## config.mk

```make
export PLATFORM = ihp-sg13g2
export DESIGN_NAME = coin_conditioner
export DESIGN_NICKNAME = d
export VERILOG_FILES = /design/src/rtl/vending_pkg.sv /design/src/rtl/coin_debounce.sv /design/src/rtl/coin_conditioner.sv
export SDC_FILE = /design/constraint.sdc
export NUM_CORES = 1
export LEC_CHECK = 0
export BUFFER_PORTS_ARGS = -buffer_cell sg13g2_buf_2
export CORE_UTILIZATION = 55
export DETAILED_ROUTE_END_ITERATION = 12
export PLACE_DENSITY = 0.75
export SLEW_MARGIN = 20
export SYNTH_ARGS = -nofsm -noshare
export SYNTH_HDL_FRONTEND = slang
export SYNTH_HIERARCHICAL = 1
export SYNTH_SLANG_ARGS = --single-unit
```

## constraint.sdc

```tcl
create_clock -name clk_i -period 1 [get_ports clk_i]
set_input_delay 0.15 -clock clk_i [delete_from_list [all_inputs] [get_ports clk_i]]
set_output_delay 0.15 -clock clk_i [all_outputs]
set_load 0.01 [all_outputs]
```

## src/rtl/vending_pkg.sv

```systemverilog
// rtl/vending_pkg.sv - shared coin types, arbiter states and cent values for the coin front end
package vending_pkg;

    typedef enum logic [1:0] {
        COIN_NONE,
        COIN_NICKLE,
        COIN_DIME,
        COIN_QUARTER
    } coin_e;

    typedef enum logic [1:0] {
        IDLE,
        EMIT,
        GAP
    } cond_state_e;

    localparam logic [7:0] NICKLE_CENTS  = 8'd5;
    localparam logic [7:0] DIME_CENTS    = 8'd10;
    localparam logic [7:0] QUARTER_CENTS = 8'd25;

    function automatic logic [7:0] coin_cents(input coin_e coin);
        case (coin)
            COIN_NICKLE:  return NICKLE_CENTS;
            COIN_DIME:    return DIME_CENTS;
            COIN_QUARTER: return QUARTER_CENTS;
            default:      return 8'd0;
        endcase
    endfunction

    function automatic logic [7:0] sat_add8(input logic [7:0] a, input logic [7:0] b);
        logic [8:0] sum;
        sum = {1'b0, a} + {1'b0, b};
        return sum[8] ? 8'hFF : sum[7:0];
    endfunction

endpackage

```

## src/rtl/coin_debounce.sv

```systemverilog
// rtl/coin_debounce.sv - per-line synchroniser, debouncer, rising-edge detect and jam detect
module coin_debounce #(
    parameter int DEBOUNCE_CYCLES = 4,
    parameter int JAM_CYCLES      = 64
) (
    input  logic clk_i,
    input  logic rst_ni,
    input  logic raw_i,
    output logic rise_o,
    output logic jam_o
);

    localparam logic [7:0]  DB_LAST  = 8'(DEBOUNCE_CYCLES - 1);
    localparam logic [15:0] JAM_LAST = 16'(JAM_CYCLES - 1);

    logic        sync_q1;
    logic        sync_q2;
    logic [7:0]  db_cnt_q;
    logic        level_q;
    logic        level_d1_q;
    logic        rise_q;
    logic [15:0] high_cnt_q;
    logic        jam_q;

    always_ff @(posedge clk_i or negedge rst_ni) begin
        if (!rst_ni) begin
            sync_q1    <= 1'b0;
            sync_q2    <= 1'b0;
            db_cnt_q   <= '0;
            level_q    <= 1'b0;
            level_d1_q <= 1'b0;
            rise_q     <= 1'b0;
            high_cnt_q <= '0;
            jam_q      <= 1'b0;
        end else begin
            sync_q1 <= raw_i;
            sync_q2 <= sync_q1;

            if (sync_q2 == level_q) begin
                db_cnt_q <= '0;
            end else if (db_cnt_q == DB_LAST) begin
                level_q  <= sync_q2;
                db_cnt_q <= '0;
            end else begin
                db_cnt_q <= db_cnt_q + 8'd1;
            end

            // Edge is registered one cycle after the level flips; a jammed line stays silent.
            level_d1_q <= level_q;
            rise_q     <= level_q & ~level_d1_q & ~jam_q;

            if (!level_q) begin
                high_cnt_q <= '0;
            end else if (high_cnt_q != JAM_LAST) begin
                high_cnt_q <= high_cnt_q + 16'd1;
            end

            if (level_q && (high_cnt_q == JAM_LAST)) begin
                jam_q <= 1'b1;
            end
        end
    end

    assign rise_o = rise_q;
    assign jam_o  = jam_q;

endmodule

```

## src/rtl/coin_conditioner.sv

```systemverilog
// rtl/coin_conditioner.sv - coin front end: three debounced channels, 1-deep pending flags, serialising arbiter; COIN_TOTAL_EN adds a cent total
module coin_conditioner
    import vending_pkg::*;
#(
    parameter int DEBOUNCE_CYCLES = 4,
    parameter int GAP_CYCLES      = 1,
    parameter int JAM_CYCLES      = 64
) (
    input  logic       clk_i,
    input  logic       rst_ni,
    input  logic       nickle_raw_i,
    input  logic       dime_raw_i,
    input  logic       quarter_raw_i,
`ifdef COIN_TOTAL_EN
    input  logic       clear_total_i,
    output logic [7:0] total_cents_o,
`endif
    output logic       nickle_o,
    output logic       dime_o,
    output logic       quarter_o,
    output logic       busy_o,
    output logic [2:0] jam_o
);

    localparam logic [3:0] GAP_LOAD = 4'(GAP_CYCLES);

    logic [2:0]  raw;
    logic [2:0]  rise;
    logic [2:0]  pend_q;
    logic [2:0]  pend_d;
    logic [2:0]  grant;
    logic [3:0]  gap_q;
    logic [3:0]  gap_d;
    cond_state_e state_q;
    cond_state_e state_d;
    coin_e       sel;

    assign raw = {quarter_raw_i, dime_raw_i, nickle_raw_i};

    for (genvar i = 0; i < 3; i++) begin : g_ch
        coin_debounce #(
            .DEBOUNCE_CYCLES(DEBOUNCE_CYCLES),
            .JAM_CYCLES     (JAM_CYCLES)
        ) u_debounce (
            .clk_i  (clk_i),
            .rst_ni (rst_ni),
            .raw_i  (raw[i]),
            .rise_o (rise[i]),
            .jam_o  (jam_o[i])
        );
    end

    always_ff @(posedge clk_i or negedge rst_ni) begin
        if (!rst_ni) begin
            state_q <= IDLE;
            gap_q   <= '0;
            pend_q  <= '0;
        end else begin
            state_q <= state_d;
            gap_q   <= gap_d;
            pend_q  <= pend_d;
        end
    end

    always_comb begin
        state_d = state_q;
        gap_d   = gap_q;
        grant   = 3'b000;
        sel     = COIN_NONE;

        if (pend_q[2]) begin
            sel = COIN_QUARTER;
        end else if (pend_q[1]) begin
            sel = COIN_DIME;
        end else if (pend_q[0]) begin
            sel = COIN_NICKLE;
        end

        case (state_q)
            IDLE: begin
                if (|pend_q) begin
                    state_d = EMIT;
                end
            end
            EMIT: begin
                grant   = {sel == COIN_QUARTER, sel == COIN_DIME, sel == COIN_NICKLE};
                gap_d   = GAP_LOAD;
                state_d = GAP;
            end
            GAP: begin
                gap_d = gap_q - 4'd1;
                // Chain straight into the next coin so the low gap is exactly GAP_CYCLES long.
                if (gap_q <= 4'd1) begin
                    state_d = (|pend_q) ? EMIT : IDLE;
                end
            end
            default: state_d = IDLE;
        endcase

        // A set flag only clears on its own grant; an edge arriving while set is dropped.
        for (int i = 0; i < 3; i++) begin
            pend_d[i] = pend_q[i] ? ~grant[i] : rise[i];
        end
    end

    assign nickle_o  = grant[0];
    assign dime_o    = grant[1];
    assign quarter_o = grant[2];
    assign busy_o    = (state_q != IDLE) || (|pend_q);

`ifdef COIN_TOTAL_EN
    logic [7:0] total_q;

    always_ff @(posedge clk_i or negedge rst_ni) begin
        if (!rst_ni) begin
            total_q <= '0;
        end else if (clear_total_i) begin
            total_q <= '0;
        end else if (state_q == EMIT) begin
            total_q <= sat_add8(total_q, coin_cents(sel));
        end
    end

    assign total_cents_o = total_q;
`endif

endmodule
```

Word level (Yosys, flattened, before mapping)
Cells that the tools add are included.

Register bits after elaboration: 99. Input bits: 5. Output and inout bits: 7. Logic and storage cells: 111.

$add $sub $neg: 7. Bitwise gates (word level): 18. Mux-type cells: 24. $lt $le $gt $ge: 1. Reduce and logical (&&, ||, !) cells: 12. Equality and inequality tests: 22.

Operators by type and width (number): $mux 16 (6); $add 16x1->16 const B (3); $eq 16x6->1 const B (3); $mux 8 (6); $ne 16x6->1 const B (3); $add 8x1->8 const B (3); $eq 8x2->1 const B (3); $not 1->1 (12); $ne 2x2->1 const B (5); $mux 2 (4); $pmux 4 s2 (1); $reduce_and 2->1 (4); $and 1x1->1 (6); $eq 2x2->1 const B (3); $pmux 2 s3 (1); $mux 1 (5); $eq 2x1->1 const B (2); $le 4x1->1 const B (1); $reduce_bool 2->1 (2); $sub 4x1->4 const B (1); $eq 1x1->1 (3); $logic_and 1x1->1 (3); $mux 3 (1); $reduce_or 3->1 (1); 2 further kinds (2).

Logic depth before layout (Yosys ltp)
Gate-level depths: netlist of the first run.

Word-level depth: 7. Depth in mapped cells: 5. Gate-level depth less buffers: 4.

Cells and area by module
Netlist of the first run, hierarchy kept.

Modules (own cells, without submodules): coin_debounce (instances 3, cells each 129, area an instance 2454.9 sq um); coin_conditioner (instances 1, cells each 52, area an instance 874.5 sq um).

Worst setup path after synthesis of the first run
No wires, ideal clock.

Path kind: flip-flop to flip-flop. Start: register g_ch[0].u_debounce.high_cnt_q[0]. End: register g_ch[0].u_debounce.high_cnt_q[13]. Data arrival time: 760 ps. Stages on the path, launching flop included: 6. Period minus slack after synthesis: 884 ps. Required time: 876 ps. Slack: 116 ps. Library setup time: 124 ps. Cell sequence: dfrbpq_1 nand4_1 buf_4 nor4_1 xnor2_1 nor2_1.

Cells in the longest elaborated chain, start to end: 3. Elaborated cells on any way between the ends: 5.

RTL lines: from (decl) (RTL line coin_debounce.sv:22) `logic [15:0] high_cnt_q;`; from (signal assigned) (RTL line coin_debounce.sv:55) `high_cnt_q <= high_cnt_q + 16'd1;`; $add 16x1->16 (RTL line coin_debounce.sv:55); $mux 16 (RTL line coin_debounce.sv:54) `end else if (high_cnt_q != JAM_LAST) begin`; $mux 16 (RTL line coin_debounce.sv:52) `if (!level_q) begin`.

Several ways; a longest one is shown, not always the timed one. The select of a mux whose other input is x is not followed. A chain may end at the register's enable or synchronous reset.

Worst setup path after layout of the first run
Start: register state_q[1]. End: output dime_o.

Cells in the longest elaborated chain, start to end: 2.

RTL lines: from (decl) (RTL line coin_conditioner.sv:34) `cond_state_e state_q;`; from (signal assigned) (RTL line coin_conditioner.sv:59) `state_q <= state_d;`; $eq 2x1->1 (RTL line coin_conditioner.sv:79) `case (state_q)`; $mux 3 (RTL line coin_conditioner.sv:79); to (decl) (RTL line coin_conditioner.sv:19) `output logic dime_o,`.

No other way between the ends.

==> impl_metrics.ini, run 1 <==
[worst_setup_path]
required_ns = 0.85
path_class = reg2out
path_buf_inv = 2
arrival_ns = 0.92
startpoint_type = flip-flop
cpLargestDelayFamily = simple AND/OR/NAND/NOR gates
worstSetupEndpointType = output port
path_cells = nand2b_2, buf_1, nor3_2, buf_2
path_max_fanout = 4
slowest_stage = dfrbpq_2
cpPeakStageDelay_ns = 0.18

[placement]
io_buffers = 11
gp_congestion = 0.454
hpwl_mm = 7.82
placed_cell_area_mm2 = 0.00866
pre_cts_slack_ns = -0.0175

[global_routing]
grt_pass1_wl_mm = 19.3
grt_pass1_vias = 3393
grtUsagemetal4 = 0
overflow = 0
antenna_found_initial = 0
use_metal3 = 0.0979
use_metal2 = 0.173
gr-max-usage-layer = Metal2
grt_max_degree = 17
gr-usage-all-layers = 0.0656

[min_path]
hold_path_class = in2async

[clocking]
cts.sinks = 99
htreeDepth = 4
root_buffer = buf_4
cts_inserted_buffers = 17
clockBufferDepth = 2
clk_pin_slew_worst_paths_ns = 0.04
clk_latency_ns = 0.33
tritoncts = done

[flow_run]
max_cap_violations = 0

[synthesis]
yosysUniqueCellTypes = 28
synth_seq_cells = 99
avgSynthCellArea_um2 = 18.8
ys_warn_count = 6
ys.flop_type = dfrbpq_1
synth_seq_area_share = 0.589
syn_area_mm2 = 0.00824
synth_cells = 439
synth_fp_nets = 444

[floorplanning]
tap-cell-count = 0
core_mm2 = 0.0147
rows = 32
io_pins = 12
die_h_um = 157
dieArea_mm2 = 0.0248
fp.dieW_um = 157
start_util = 0.559

[cells_and_area]
fillers = 687
design_area_mm2 = 0.00971
seq_area_mm2 = 0.00488
drive_gt1_frac = 0.199
final_nets = 551
multi_input_area_mm2 = 0.00337
most-common-layout-cells = dfrbpq_1, nor2_1, buf_1
final_core_util = 0.659
diodes = 0
layout_commonest_cell = dfrbpq_1
synthToLayoutAreaGrowth_pct = 17.9

[power_and_ir_drop]
total_leakage_power_nw = 373
power_switching_share = 0.205
powerDensity_mw_per_mm2 = 1040
vdd_drop_max_v = 0.0178
clkPwrFrac = 0.219
total_power_w = 0.0101
power_frac_comb = 0.141
p_int_w = 0.00801
seqPwrFrac = 0.640
p_switching_w = 0.00207

[run_status]
violations = fanout limit, setup timing
status = finished, violations left

[sta]
final-setup-viol-count = 6
worstMarginPinSlew_ns = 0.328
period_share = 1.07
skew_ns = 0.00563
final_max_slew_viol_count = 0
rsz0062_at_grt = yes
finalHoldViolations = 0
fmax_mhz = 938
slew_headroom = 0.869
fin_ws_ns = -0.0659
drv_fanout = 1
holdWs_ns = 0.141
period_needed_ns = 1.07

[detailed_routing]
dr_wl_metal4_um = 373
wire_per_inst_um = 21.7
routed-via-count = 3389
ant_nets = 0
drt_wl_total_mm = 12.1
drc_errors = 0
vias_per_cell = 6.08
drtIter0Drc = 105
firstDrtPassIters = 4
wl_metal2_mm = 6.95
wl_metal3_mm = 4.77
==> repair_timing <==
action | in CTS | in global routing
endpoints found under the hold margin | 3 | 0
pin swaps | 1 | 24
hold buffers | 3 | 0
endpoints found under the setup margin | 6 | 40
cloned | 0 | 0
setup buffers | 8 | 18
gates resized for setup | 5 | 55
==> cell type report <==
class,instances,area share
clock buffers,17,0.0403
flip-flops and latches,99,0.502
inverters,24,0.0134
repair buffers,99,0.0898
multi-input cells,305,0.347
clock inverters,13,0.00728
==> cells in the mapped netlist (3+ instances only) <==
cell type  count  share of area
a21oi_1       21          0.023
and2_1         7         0.0077
and3_1         3         0.0046
and4_2         3         0.0059
buf_1          3         0.0026
buf_4          7          0.012
dfrbpq_1      99           0.59
inv_1         24          0.016
mux2_1         4         0.0088
nand2_1       22          0.019
nand2b_1       7         0.0077
nand2b_2       4         0.0070
nand3_1       18          0.020
nand4_1       12          0.016
nor2_1        67          0.059
nor2b_1        6         0.0066
nor3_1        18          0.020
nor4_1        25          0.033
o21ai_1       22          0.024
or2_1          3         0.0033
or3_2          4         0.0070
xnor2_1       49          0.086
xor2_1         6          0.011
==> sequential cells by signal, summed over array words and instances, names as in the netlist <==
name	count
g_ch.u_debounce/db_cnt_q	24
g_ch.u_debounce/high_cnt_q	48
g_ch.u_debounce/jam_o	3
g_ch.u_debounce/level_d1_q	3
g_ch.u_debounce/level_q	3
g_ch.u_debounce/rise_o	3
g_ch.u_debounce/sync_q1	3
g_ch.u_debounce/sync_q2	3
gap_q	4
pend_q	3
state_q	2
==> layer usage <==
| layer | vias up | share of wire |
|---|---|---|
| Metal1 | 1794 | - |
| Metal2 | 1522 | 0.57 |
| Metal3 | 73 | 0.39 |
| Metal4 | 0 | 0.031 |
| Metal5 | - | 0 |
==> worst register-to-register path, stage by stage (launching register included) <==
cell	delay (ns)
dfrbpq_2	0.19
nand4_1	0.14
buf_1	0.11
or2_1	0.13
nand2b_2	0.19
buf_1	0.10
nand2b_1	0.04
==> power groups by stage <==
stage	logic [W]	clock network [W]	registers (W)
6_report	0.00142	0.00221	0.00645
5_1_grt	0.00160	0.00241	0.00650
4_1_cts	0.00129	0.00225	0.00644
3_5_place_dp	0.00122	0	0.00650
3_3_place_gp	0.00117	0	0.00648
2_1_floorplan	0.000839	0	0.00645
==> logic make-up (layout without fill, tap and decap cells) <==
logic type,Yosys count,count (layout),share of synthesized area
AND/OR/NAND/NOR,203,203,0.225
flip-flops,99,99,0.589
XOR/XNOR,55,55,0.0969
AO/OA/AOI/OAI,43,43,0.0473
buffers and inverters,35,153,0.0337
multiplexers,4,4,0.00881
==> final timing paths <==
check / startpoint / end / slack (ns) / depth (start not counted)
min in group clk_i: g_ch[2].u_debounce/sync_q1 / g_ch[2].u_debounce/sync_q2 / 0.19 / 0
setup reg to reg: g_ch[0].u_debounce/high_cnt_q[2] / g_ch[0].u_debounce/jam_o / -0.03 / 6
setup / recovery: state_q[1] / dime_o / -0.07 / 4
max in group asynchronous: rst_ni / g_ch[0].u_debounce/high_cnt_q[4] / 0.55 / 3
hold / removal: rst_ni / g_ch[0].u_debounce/high_cnt_q[7] / 0.14 / 2
hold reg to reg: g_ch[2].u_debounce/sync_q1 / g_ch[2].u_debounce/sync_q2 / 0.19 / 0
==> per-stage QoR <==
stage / TNS [ns] / cells
after floorplan: 0 / 439
after global placement: 0 / 498
after detailed placement: -0.0175 / 498
after CTS: -0.144 / 539
after global routing: -1.30 / 557
final: -0.214 / 557
Note: power is estimated with default switching activity, not from simulation.
==> run 2, diff against run 1 <==
--- a/config.mk
+++ b/config.mk
@@ -6,9 +6,8 @@
 export NUM_CORES = 1
 export LEC_CHECK = 0
 export BUFFER_PORTS_ARGS = -buffer_cell sg13g2_buf_2
-export CORE_UTILIZATION = 55
+export CORE_UTILIZATION = 38
 export DETAILED_ROUTE_END_ITERATION = 12
-export PLACE_DENSITY = 0.75
 export SLEW_MARGIN = 20
 export SYNTH_ARGS = -nofsm -noshare
 export SYNTH_HDL_FRONTEND = slang
==> run 2 against run 1 <==
- the run still ends with fanout limit, setup timing unresolved
- global-route usage fell by 1.4 points
- clock power rose by 64%
- clock skew shrank 0.0013 ns
- critical endpoint is now g_ch[0].u_debounce/high_cnt_q[1]
- largest cell class unchanged
- highest routed layer unchanged
==> impl_metrics.ini, run 2 (same netlist as run 1, synthesis figures left out) <==
[run_status]
status = finished, violations left
violations = fanout limit, setup timing

[clocking]
cts.sinks = 99
clockBufferDepth = 2
cts_inserted_buffers = 17
tritoncts = done
clk_pin_slew_worst_paths_ns = 0.03
htreeDepth = 4
clk_latency_ns = 0.30
root_buffer = buf_8

[global_routing]
gr-max-usage-layer = Metal2
antenna_found_initial = 0
grt_pass1_wl_mm = 20.2
gr-usage-all-layers = 0.0519
overflow = 0
grt_max_degree = 17
grt_pass1_vias = 3406
use_metal2 = 0.133
use_metal3 = 0.0796
grtUsagemetal4 = 0.000946

[floorplanning]
fp.dieW_um = 182
dieArea_mm2 = 0.0332
die_h_um = 182
start_util = 0.391
tap-cell-count = 0
rows = 38
core_mm2 = 0.0211
io_pins = 12

[worst_setup_path]
arrival_ns = 1.18
path_buf_inv = 1
slowest_stage = dfrbpq_2
path_class = reg2reg
required_ns = 1.17
path_cells = nand4_1, buf_2, or2_1, nand2b_2, a21oi_1
cpLargestDelayFamily = simple AND/OR/NAND/NOR gates
startpoint_type = flip-flop
worstSetupEndpointType = flip-flop
path_max_fanout = 8
cpPeakStageDelay_ns = 0.19

[sta]
drv_fanout = 1
worstMarginPinSlew_ns = 0.320
rsz0062_at_grt = yes
final_max_slew_viol_count = 0
slew_headroom = 0.872
fin_ws_ns = -0.00596
finalHoldViolations = 0
fmax_mhz = 994
final-setup-viol-count = 2
period_needed_ns = 1.01
skew_ns = 0.00428
period_share = 1.01

[power_and_ir_drop]
total_power_w = 0.0114
vdd_drop_max_v = 0.00760
total_leakage_power_nw = 758
powerDensity_mw_per_mm2 = 1150

[detailed_routing]
drc_errors = 0
ant_nets = 0
drt_wl_total_mm = 12.3
firstDrtPassIters = 4
vias_per_cell = 6.08
drtIter0Drc = 145
wire_per_inst_um = 22.6
routed-via-count = 3316

[cells_and_area]
drive_gt1_frac = 0.176
instances_no_fill = 545
final_core_util = 0.469
diodes = 0
top_register = g_ch.u_debounce/high_cnt_q
final_nets = 539
layout_commonest_cell = dfrbpq_1
largest_reg_flops = 48
fillers = 1198
synthToLayoutAreaGrowth_pct = 20.0
top_regs = g_ch.u_debounce/high_cnt_q: 48 flops, g_ch.u_debounce/db_cnt_q: 24 flops, gap_q: 4 flops
most-common-layout-cells = dfrbpq_1, nor2_1, xnor2_1

[flow_run]
max_cap_violations = 0

[placement]
gp_congestion = 0.455
hpwl_mm = 8.47
placedCellCount = 499
io_buffers = 11

[min_path]
hold_path_class = in2async
[run 2: cell count changes in the layout (fill, tap and decap cells not counted), sizes merged]
cell and change:
buf -12
[run 2: area by class of cell]
type	count	area (um^2)	share of cell area
multi-input cells	305	3310	0.335
clock buffers	17	749	0.0758
flip-flops and latches	99	4860	0.492
inverters	24	131	0.0132
repair buffers	87	767	0.0776
clock inverters	13	70.8	0.00716
[run 2: final timing paths]
path / startpoint / to / slack [ns] / cells after the start
setup / recovery: g_ch[0].u_debounce/high_cnt_q[5] / g_ch[0].u_debounce/high_cnt_q[1] / -0.006 / 5
hold / removal: rst_ni / g_ch[2].u_debounce/high_cnt_q[4] / 0.19 / 2
setup reg to reg: g_ch[0].u_debounce/high_cnt_q[5] / g_ch[0].u_debounce/high_cnt_q[1] / -0.006 / 5
hold reg to reg: g_ch[0].u_debounce/sync_q1 / g_ch[0].u_debounce/sync_q2 / 0.19 / 0
max in group asynchronous: rst_ni / gap_q[1] / 0.56 / 3
min in group clk_i: g_ch[0].u_debounce/sync_q1 / g_ch[0].u_debounce/sync_q2 / 0.19 / 0
[run 2: report_power, final]
part / internal (W) / switching (W)
Sequential: 0.00615 / 0.000341
Clock: 0.00243 / 0.00119
Combinational: 0.000567 / 0.000728
[run 2: per-layer routing]
layer,routed length (um),vias up
Metal5,0,-
Metal4,225,0
Metal3,5080,36
Metal1,-,1776
Metal2,7010,1504
[run 2: worst reg2reg max path: stages, from the launching register on]
cell	delay, ns
dfrbpq_2	0.19
nand4_1	0.14
buf_2	0.15
or2_1	0.13
nand2b_2	0.18
a21oi_1	0.10
[run 2: timing repair]
item	in CTS	in global routing
endpoints found under the hold margin	3	0
gates resized for setup	3	35
pin swaps	2	20
endpoints found under the setup margin	12	45
setup buffers	7	6
hold buffers	3	0
[run 2: metrics by stage]
stage                     worst slack [ns]  setup TNS (ns)  hold slack (ns)  area [um^2]
after floorplan                      0.116               0            0.182         8240
after global placement              0.0320               0            0.185         8690
after detailed placement           0.00247               0            0.184         8690
after CTS                          -0.0468         -0.0852            0.191         9610
after global routing               -0.0607          -0.724            0.187         9890
final                             -0.00596        -0.00951            0.192         9890
==> run 3, diff against run 2 <==
--- a/config.mk
+++ b/config.mk
@@ -8,6 +8,8 @@
 export BUFFER_PORTS_ARGS = -buffer_cell sg13g2_buf_2
 export CORE_UTILIZATION = 38
 export DETAILED_ROUTE_END_ITERATION = 12
+export GPL_TIMING_DRIVEN = 0
+export SKIP_CTS_REPAIR_TIMING = 1
 export SLEW_MARGIN = 20
 export SYNTH_ARGS = -nofsm -noshare
 export SYNTH_HDL_FRONTEND = slang
==> run 3 against run 2 <==
- the run still ends with fanout limit, setup timing unresolved
- sequential cell count stayed put
- core utilization is 0.68 points higher
- register-to-register slack lost 0.04 ns
- via count is 1.2% higher
- sequential share of layout area shrank 0.41 points
- final cell count rose by 0.37%
- clock skew hardly changed
- non-clock buffer count rose by 2
- critical endpoint is now g_ch[1].u_debounce/high_cnt_q[5]
- highest routed layer is now Metal5
==> impl_metrics.ini, run 3 (same netlist as run 1, synthesis figures left out) <==
[cells_and_area]
multi_input_area_mm2 = 0.00335
design_area_mm2 = 0.0100
final_nets = 541
layout_commonest_cell = dfrbpq_1
drive_gt1_frac = 0.207
top_register = g_ch.u_debounce/high_cnt_q
largest_reg_flops = 48
diodes = 0
synthToLayoutAreaGrowth_pct = 21.7
seq_area_mm2 = 0.00489
instances_no_fill = 547
top_regs = g_ch.u_debounce/high_cnt_q: 48 flops, g_ch.u_debounce/db_cnt_q: 24 flops, gap_q: 4 flops
most-common-layout-cells = dfrbpq_1, nor2_1, buf_1
fillers = 1187

[detailed_routing]
wl_metal3_mm = 5.06
wl_metal2_mm = 7.02
drc_errors = 0
dr_wl_metal4_um = 288
wire_per_inst_um = 22.6
drt_wl_total_mm = 12.4
ant_nets = 0
firstDrtPassIters = 4
drtIter0Drc = 167
vias_per_cell = 6.14
routed-via-count = 3357

[clocking]
clockBufferDepth = 2
tritoncts = done
clk_pin_slew_worst_paths_ns = 0.03
root_buffer = buf_8
clk_latency_ns = 0.29
cts_inserted_buffers = 17
htreeDepth = 4
cts.sinks = 99

[sta]
final_max_slew_viol_count = 0
slew_headroom = 0.861
worstMarginPinSlew_ns = 0.348
skew_ns = 0.00445
period_needed_ns = 1.05
fin_ws_ns = -0.0509
final-setup-viol-count = 18
period_share = 1.05
finalHoldViolations = 0
fmax_mhz = 952
drv_fanout = 1
rsz0062_at_grt = yes

[min_path]
hold_start = g_ch[0].u_debounce/sync_q1
hold_path_class = reg2reg
min_to = g_ch[0].u_debounce/sync_q2
hold_depth = 0

[global_routing]
gr-usage-all-layers = 0.0487
antenna_found_initial = 0
use_metal3 = 0.0751
gr-max-usage-layer = Metal2
grt_max_degree = 17
grt_pass1_vias = 3269
grtUsagemetal4 = 0
overflow = 0
use_metal2 = 0.125
grt_pass1_wl_mm = 19.0

[worst_setup_path]
worstSetupEndpointType = flip-flop
path_max_fanout = 8
r2r_cells = 6
startpoint_type = flip-flop
r2r_start = g_ch[1].u_debounce/high_cnt_q[5]
r2r_setup_slack_ns = -0.05
required_ns = 1.16
arrival_ns = 1.21
path_class = reg2reg
r2r-end = g_ch[1].u_debounce/high_cnt_q[5]

[power_and_ir_drop]
vdd_drop_max_v = 0.0192
powerDensity_mw_per_mm2 = 1140
total_leakage_power_nw = 754
total_power_w = 0.0114

[placement]
io_buffers = 11
placedCellCount = 475
gp_congestion = 0.454
hpwl_mm = 7.93
placed_cell_area_mm2 = 0.00852

[floorplanning]
io_pins = 12
die_h_um = 182
core_mm2 = 0.0211
rows = 38
dieArea_mm2 = 0.0332
fp.dieW_um = 182
tap-cell-count = 0
start_util = 0.391

[run_status]
violations = fanout limit, setup timing
status = finished, violations left

[flow_run]
max_cap_violations = 0
run 3: worst max path at each step:
stage	startpoint	to	slack, ns	cells past startpoint
final	g_ch[1].u_debounce/high_cnt_q[5]	g_ch[1].u_debounce/high_cnt_q[5]	-0.05	6
after global routing	state_q[0]	nickle_o	-0.13	4
after CTS	state_q[0]	nickle_o	-0.30	5
after detailed placement	rst_ni	g_ch[1].u_debounce/db_cnt_q[4]	-0.25	5
after global placement	rst_ni	g_ch[0].u_debounce/high_cnt_q[4]	-0.62	1
after floorplan	g_ch[0].u_debounce/high_cnt_q[0]	g_ch[0].u_debounce/high_cnt_q[13]	0.12	5
run 3: per-layer routing:
metal / share of wire / vias up
Metal1: - / 1774
Metal2: 0.57 / 1524
Metal3: 0.41 / 57
Metal4: 0.023 / 2
Metal5: 0.000081 / -
run 3: worst max-delay path, stage by stage (launching register included):
cell	delay, ns
dfrbpq_2	0.19
nand4_1	0.14
buf_4	0.12
buf_8	0.08
or2_1	0.12
nand2b_2	0.20
o21ai_1	0.07
run 3: report_power, final:
group | internal (W) | total, W | switching [W]
logic | 0.000575 | 0.00126 | 0.000683
clock network | 0.00243 | 0.00361 | 0.00118
registers | 0.00617 | 0.00655 | 0.000380
run 3: stage by stage:
step                      hold WS [ns]  utilization  setup TNS [ns]  setup WS [ns]
final                            0.194        0.475          -0.465        -0.0509
after floorplan                  0.182            -               0          0.116
after CTS                      -0.0776        0.443           -4.60         -0.297
after global placement           0.186        0.395          -57.83         -0.619
after detailed placement         0.186        0.404           -6.52         -0.246
after global routing             0.198        0.475           -2.33         -0.134
run 3: cell type report:
class,instances,share of cell area
clock inverter,13,0.00705
buffer,10,0.0123
sequential,99,0.488
inverter,24,0.0132
timing repair buffer,79,0.0715
multi-input combinational,305,0.334
clock buffer,17,0.0747
